--- src/rtl/r_ctrl_fsm.sv ---
// r_ctrl_fsm: multi-cycle FETCH/DECODE/EXECUTE/WRITEBACK control unit for the
// R-type MIPS core. It fetches from a combinational ROM addressed by pc,
// latches the word into ir, decodes the funct field into an ALU code, and
// strobes the register-file write during WRITEBACK.
module r_ctrl_fsm #(
  parameter logic [31:0] PC_RESET = 32'h0000_0000,
  parameter int          RET_W    = 16
) (
  input  logic             CLK,
  input  logic             RST,
  input  logic             EN,
  input  logic [31:0]      inst,
  output logic [31:0]      pc,
  output logic [31:0]      ir,
  output logic [4:0]       rs,
  output logic [4:0]       rt,
  output logic [4:0]       rd,
  output logic [2:0]       alu_op,
  output logic             reg_we,
  output logic [1:0]       state,
  output logic             illegal,
  output logic [RET_W-1:0] retired
);

  typedef enum logic [1:0] {
    FETCH     = 2'd0,
    DECODE    = 2'd1,
    EXECUTE   = 2'd2,
    WRITEBACK = 2'd3
  } state_t;

  state_t     st;
  logic [3:0] dec;

  // Returns {legal, alu_code}; anything outside the supported R-type set,
  // including non-zero opcodes, shifts and the unsigned add/sub forms, is illegal.
  function automatic logic [3:0] decode_r(input logic [5:0] opcode,
                                          input logic [5:0] funct);
    logic [3:0] r;
    r = 4'b0000;
    if (opcode == 6'd0) begin
      case (funct)
        6'h24:   r = 4'b1_000;  // AND
        6'h25:   r = 4'b1_001;  // OR
        6'h20:   r = 4'b1_010;  // ADD
        6'h26:   r = 4'b1_011;  // XOR
        6'h27:   r = 4'b1_100;  // NOR
        6'h22:   r = 4'b1_110;  // SUB
        6'h2A:   r = 4'b1_111;  // SLT
        default: r = 4'b0_000;
      endcase
    end
    return r;
  endfunction

  assign dec   = decode_r(ir[31:26], ir[5:0]);
  assign rs    = ir[25:21];
  assign rt    = ir[20:16];
  assign rd    = ir[15:11];
  assign state = st;

  // Write strobe is combinational so that a stall or reset in WRITEBACK
  // suppresses it in the same cycle; writes to $0 are never issued.
  assign reg_we = (st == WRITEBACK) && EN && (rd != 5'd0);

  // Main sequencer: every register advances only on enabled edges.
  always_ff @(posedge CLK or posedge RST) begin
    if (RST) begin
      st      <= FETCH;
      pc      <= PC_RESET;
      ir      <= '0;
      alu_op  <= 3'b000;
      illegal <= 1'b0;
      retired <= '0;
    end else if (EN) begin
      case (st)
        FETCH: begin
          ir      <= inst;
          pc      <= pc + 32'd4;
          illegal <= 1'b0;
          st      <= DECODE;
        end
        DECODE: begin
          if (dec[3]) begin
            alu_op <= dec[2:0];
            st     <= EXECUTE;
          end else begin
            // alu_op deliberately keeps the last legal code
            illegal <= 1'b1;
            st      <= FETCH;
          end
        end
        EXECUTE: begin
          st <= WRITEBACK;
        end
        WRITEBACK: begin
          retired <= retired + RET_W'(1);
          st      <= FETCH;
        end
        default: begin
          st <= FETCH;
        end
      endcase
    end
  end

endmodule

--- config.mk ---
export PLATFORM = asap7
export DESIGN_NAME = r_ctrl_fsm
export DESIGN_NICKNAME = d
export VERILOG_FILES = /design/src/rtl/r_ctrl_fsm.sv
export SDC_FILE = /design/constraint.sdc
export NUM_CORES = 1
export LEC_CHECK = 0
export ABC_AREA = 1
export BUFFER_PORTS_ARGS = -buffer_cell BUFx2_ASAP7_75t_R
export CAP_MARGIN = 20
export CORE_MARGIN = 1.2
export CORE_UTILIZATION = 59
export CORNER = BC
export DETAILED_ROUTE_END_ITERATION = 12
export PLACE_DENSITY = 0.88
export SLEW_MARGIN = 20
export SYNTH_ARGS = -nofsm -noshare
export SYNTH_HDL_FRONTEND = slang
export SYNTH_SLANG_ARGS = --single-unit
--- constraint.sdc ---
# times in ps, capacitances in fF
create_clock -name CLK -period 360 [get_ports CLK]
set_clock_uncertainty 10 [all_clocks]
set_input_delay 18 -clock CLK [delete_from_list [all_inputs] [get_ports CLK]]
set_output_delay 18 -clock CLK [all_outputs]
set_load 0.5 [all_outputs]
== Yosys cells after proc, flatten, opt, wreduce, memory -nomap -nowiden ==
Cells that the tools add are included.

* Add/subtract/negate cells: 2
* $mul: 0
* Div/mod/pow operators: 0
* Order comparisons: 0
* Equality and inequality tests: 11
* Shift-type cells: 0
* Multiplexer cells: 6
* Bitwise gates (word level): 0
* Reduce and logical (&&, ||, !) cells: 10

{| class="wikitable"
|+ Operators with widths
! operator !! count
|-
| equality test 6 bit (second input constant) || 7
|-
| adder 32 x 3 -> 32 bit (second input constant) || 1
|-
| case mux 4 bit (7 select lines) || 1
|-
| adder 16 x 1 -> 16 bit (second input constant) || 1
|-
| case mux 2 bit (4 select lines) || 1
|-
| logical NOT 6 bit || 1
|-
| AND reduction 3 bit || 2
|-
| nonzero test 5 bit || 1
|-
| equality test 2 bit (second input constant) || 2
|-
| two-way mux 4 bit || 1
|-
| AND reduction 2 bit || 2
|-
| equality test 2 x 1 -> 1 bit (second input constant) || 1
|-
| logical AND 1 bit || 2
|-
| logical NOT 2 bit || 1
|-
| two-way mux 2 bit || 1
|-
| inequality test 2 bit (second input constant) || 1
|-
| case mux 1 bit (2 select lines) || 1
|-
| nonzero test 2 bit || 1
|-
| two-way mux 1 bit || 1
|}

* Flip-flop bits (word level): 86
* Bits in latches: 0
* Memory bits (writable): 0
* Bits in read-only memories: 0
* Bits of input ports: 35
* Output and inout port bits: 102
* Logic and storage cells: 35
* Memories kept: 0

== Depth between registers and ports, before layout ==
* Depth after elaboration: 5
* Depth in mapped cells: 8
* Gate-level depth less buffers: 8

== Worst setup path before layout ==
Ideal clock, no wire load.

* Path type: reg-to-reg
* Start: reg st[1] (netlist: state[1])
* End: reg pc[27]
* Library setup time: 14.7 ps
* Data arrival time: 171.8 ps
* Data required time: 335.3 ps
* Setup slack: 163.5 ps
* Cell stages (with the launch flop): 7
* Path buffers: 0
* Period minus slack after synthesis: 196.5 ps
* Cells stage by stage: DFFASRHQNx1 NAND3x2 NOR2x2 AND2x4 INVx3 NOR3x1 XOR2x2

* Cells in the longest elaborated chain, start to end: 2

{| class="wikitable"
|+ RTL lines
! element !! RTL line !! source
|-
| start: declaration || 32 || <nowiki>state_t st;</nowiki>
|-
| start signal: assignment || 69 || <nowiki>st <= FETCH;</nowiki>
|-
| start signal: assignment || 81 || <nowiki>st <= DECODE;</nowiki>
|-
| start signal: assignment || 86 || <nowiki>st <= EXECUTE;</nowiki>
|-
| logical NOT 2 bit || 76 || <nowiki>case (st)</nowiki>
|-
| AND reduction 2 bit (no line) || - ||
|-
| end signal: assignment || 79 || <nowiki>pc <= pc + 32'd4;</nowiki>
|-
| end: declaration || 13 || <nowiki>output logic [31:0] pc,</nowiki>
|}

No other way between the ends.
A chain may end at the register's enable or synchronous reset.

== Worst setup path after layout ==
* Start: reg st[1] (netlist: state[1])
* End: out reg_we

* Cells in the longest elaborated chain, start to end: 3

{| class="wikitable"
|+ RTL lines
! element !! RTL line !! source
|-
| equality test 2 bit || 64 || <nowiki>assign reg_we = (st == WRITEBACK) && EN && (rd != 5'd0);</nowiki>
|-
| logical AND 1 bit (2 in a row) || 64 ||
|-
| end: declaration || 19 || <nowiki>output logic reg_we,</nowiki>
|}

No other way between the ends.

==> metrics <==
outcome finished, final reports clean; wire per inst 1.75 um; final hold violation count 0; Synth area leader DFFASRHQNx1; total internal power 967 uW; Initial Utilization between 60% and 70%; Seq pwr share 34.5%; Slew @ Worst Pin roughly 140 ps; CP peak stage delay 64 ps; top cells by area, synth DFFASRHQNx1 (46%), XOR2x2 (6.7%), INVx1 (5.4%); RSZ-0062 raised after global routing no; pin count of the biggest net entering global routing 46; critical-path maximum fanout 11; max cap viols 0; sequential area share after synthesis 45.7%; vias in the first global route 5232; yosys warns 1; Detailed Route WL 1530 um; H-tree depth 3; Longest Clk Path Bufs 2; startpoint type of the worst setup path flop; Final Net Count ~830; crit path cell chain INVx3 -> AND3x1 -> OA21x2 -> BUFx2; Final Worst Setup Slack 127 ps; DRC viols 0; Setup Fix Bufs, Post-CTS 0; arrival time worst endpoint 205 ps; Buffers on Ports 134; Mapped Area 69.7 um2; # resized after CTS 0; Die ar. roughly 180 um2; switching power 532 uW; CP max-delay cell DFFASRHQNx1; first drt pass iteration count 4; Area Overhead vs Synth 33.7%; hold crit path type primary input to flop; DP Wirelength between 1000 and 1500 um; Clk pwr share 17.9%; Final min period 233 ps; clock slew seen by the registers of the worst setup and hold paths 21 ps; most frequent cells in the layout BUFx2 (236), INVx1 (85), DFFASRHQNx1 (84), TIEHIx1 (84), AND2x2 (40); part of the power in combinational logic approximately 48%; CTS tree built; Multi-input gate area 30.9 um2; setup TNS 0 ps; Slew headroom between 50 and 60%; fillers 452; Fmax 4300 MHz; die height 13.3 um; Req. time, crit path 332 ps; ys flop type DFFASRHQNx1; Worst VDD drop 12.3 mV; # diodes 0; commonest non-fill, non-tap cell in the layout BUFx2; Leakage approximately 0.05 uW; share of the synthesized area in the top cell type between 40% and 50%; Final Slew Violations 0; first-pass GRT wire length 2490 um; Syn Inst Count 486; Net Sw Frac 35.5%; Tcrit/Tclk final 64.6%; DR vias 5273; pwr/cell area between 15000 and 20000 nW/um2; io pins 137; pre-CTS WS 140 ps; async set-reset flop share out of synthesis 100%; grt ovf 0; Routability Congestion 0.555; Buf+Inv Stages, Crit Path 2; kind of critical path flop to output pin; critical path's top delay family flip-flops; post-synth cell types 30; DR iter-0 viols ~110; Core ar. between 100 and 150 um2; TritonCTS Buffers 9; fraction of layout cells with a size suffix above 1 48.1%; Clock Latency Late Sink between 40 and 50 ps; Routed Antenna Nets 0; row count 39; setup violators final 0; CTS Root Cell BUFx4; Crit. End Element output pin; Tot GR Track Use 10.9%; DIE WIDTH 13.3 um; Reg area 31.8 um2; DR vias/cell 6.02; Avg Inst Size Synth 0.143 um2; clk sinks 84; number of synthesized register bits between 80 and 90
final timing paths:
kind,cells after the start,to,start,slack [ps]
hold / removal,5,ir[6],inst[6],6
min in group asynchronous,4,pc[29],RST,8
setup / recovery,4,reg_we,state[1],127
max in group asynchronous,5,ir[0],RST,255
hold reg to reg,1,pc[24],pc[24],31
setup reg to reg,5,ir[2],state[1],133
power by group through the flow:
stage | Combinational (uW) | Clock [uW] | Sequential, uW
after CTS | 704 | 269 | 514
after global placement | 603 | 0 | 521
after global routing | 745 | 281 | 521
final | 713 | 269 | 517
after detailed placement | 608 | 0 | 523
after floorplan | 455 | 0 | 517
sequential cells by signal (all words and copies together), names as in the netlist:
signal,count
retired,16
alu_op,3
ir,32
pc,30
state,2
illegal,1
through the flow:
step	hold slack (ps)	utilization, %	instances	instance area [um2]	power [uW]
after floorplan	10.9	-	570	73.4	972
after global placement	22.8	73.6	759	83.7	1120
final	5.66	81.9	876	93.2	1500
after detailed placement	22.9	73.6	759	83.7	1130
after global routing	2.65	81.9	876	93.2	1550
after CTS	4.41	81.9	876	93.2	1490
metal layers:
layer / GRT usage, % / up-vias / wire, um / part of all wire, %
M1: - / 1957 / - / -
M2: 20.9 / 2839 / 465 / 30
M3: 24.0 / 366 / 833 / 54
M4: 3.01 / 109 / 136 / 8.9
M5: 4.88 / 2 / 95 / 6.2
M6: 0 / 0 / 0 / 0
M7: 0 / - / 0 / 0
what timing repair did:
item,in CTS,in global routing
hold buffers,101,0
setup endpoints to repair,0,0
hold endpoints to repair,76,0
logic make-up after synthesis:
group	Yosys count	synth area share [%]
buf+inv	129	9.89
other cells	2	0.125
simple gates	178	28.4
xor+xnor	32	7.40
flops	84	45.7
compound gates	61	8.55
area by class of cell:
type / instances / share of cell area [%]
tie cells: 86 / 4.04
clock buffers: 15 / 2.19
clock inverters: 1 / 0.110
well taps: 78 / 2.44
multi-input cells: 271 / 33.2
inverters: 103 / 5.18
flip-flops and latches: 84 / 34.2
repair buffers: 238 / 18.7
synthesized netlist by cell type, drive strengths merged, types with 2 or more instances:
cell type / instances
AND2: 44
AND3: 17
AND4: 3
AO21: 37
AOI21: 8
BUF: 26
DFFASRHQN: 84
INV: 103
NAND2: 38
NAND3: 14
NOR2: 52
NOR3: 6
OA21: 5
OAI21: 11
OR3: 2
XOR2: 31
worst register-to-register path: stages, from the launching register on:
cell and delay, ps:
DFFASRHQNx1 64, NAND3x2 42, INVx2 19, BUFx3 30, AO21x1 44, BUFx2 14
(Power assumes the default switching activity.)
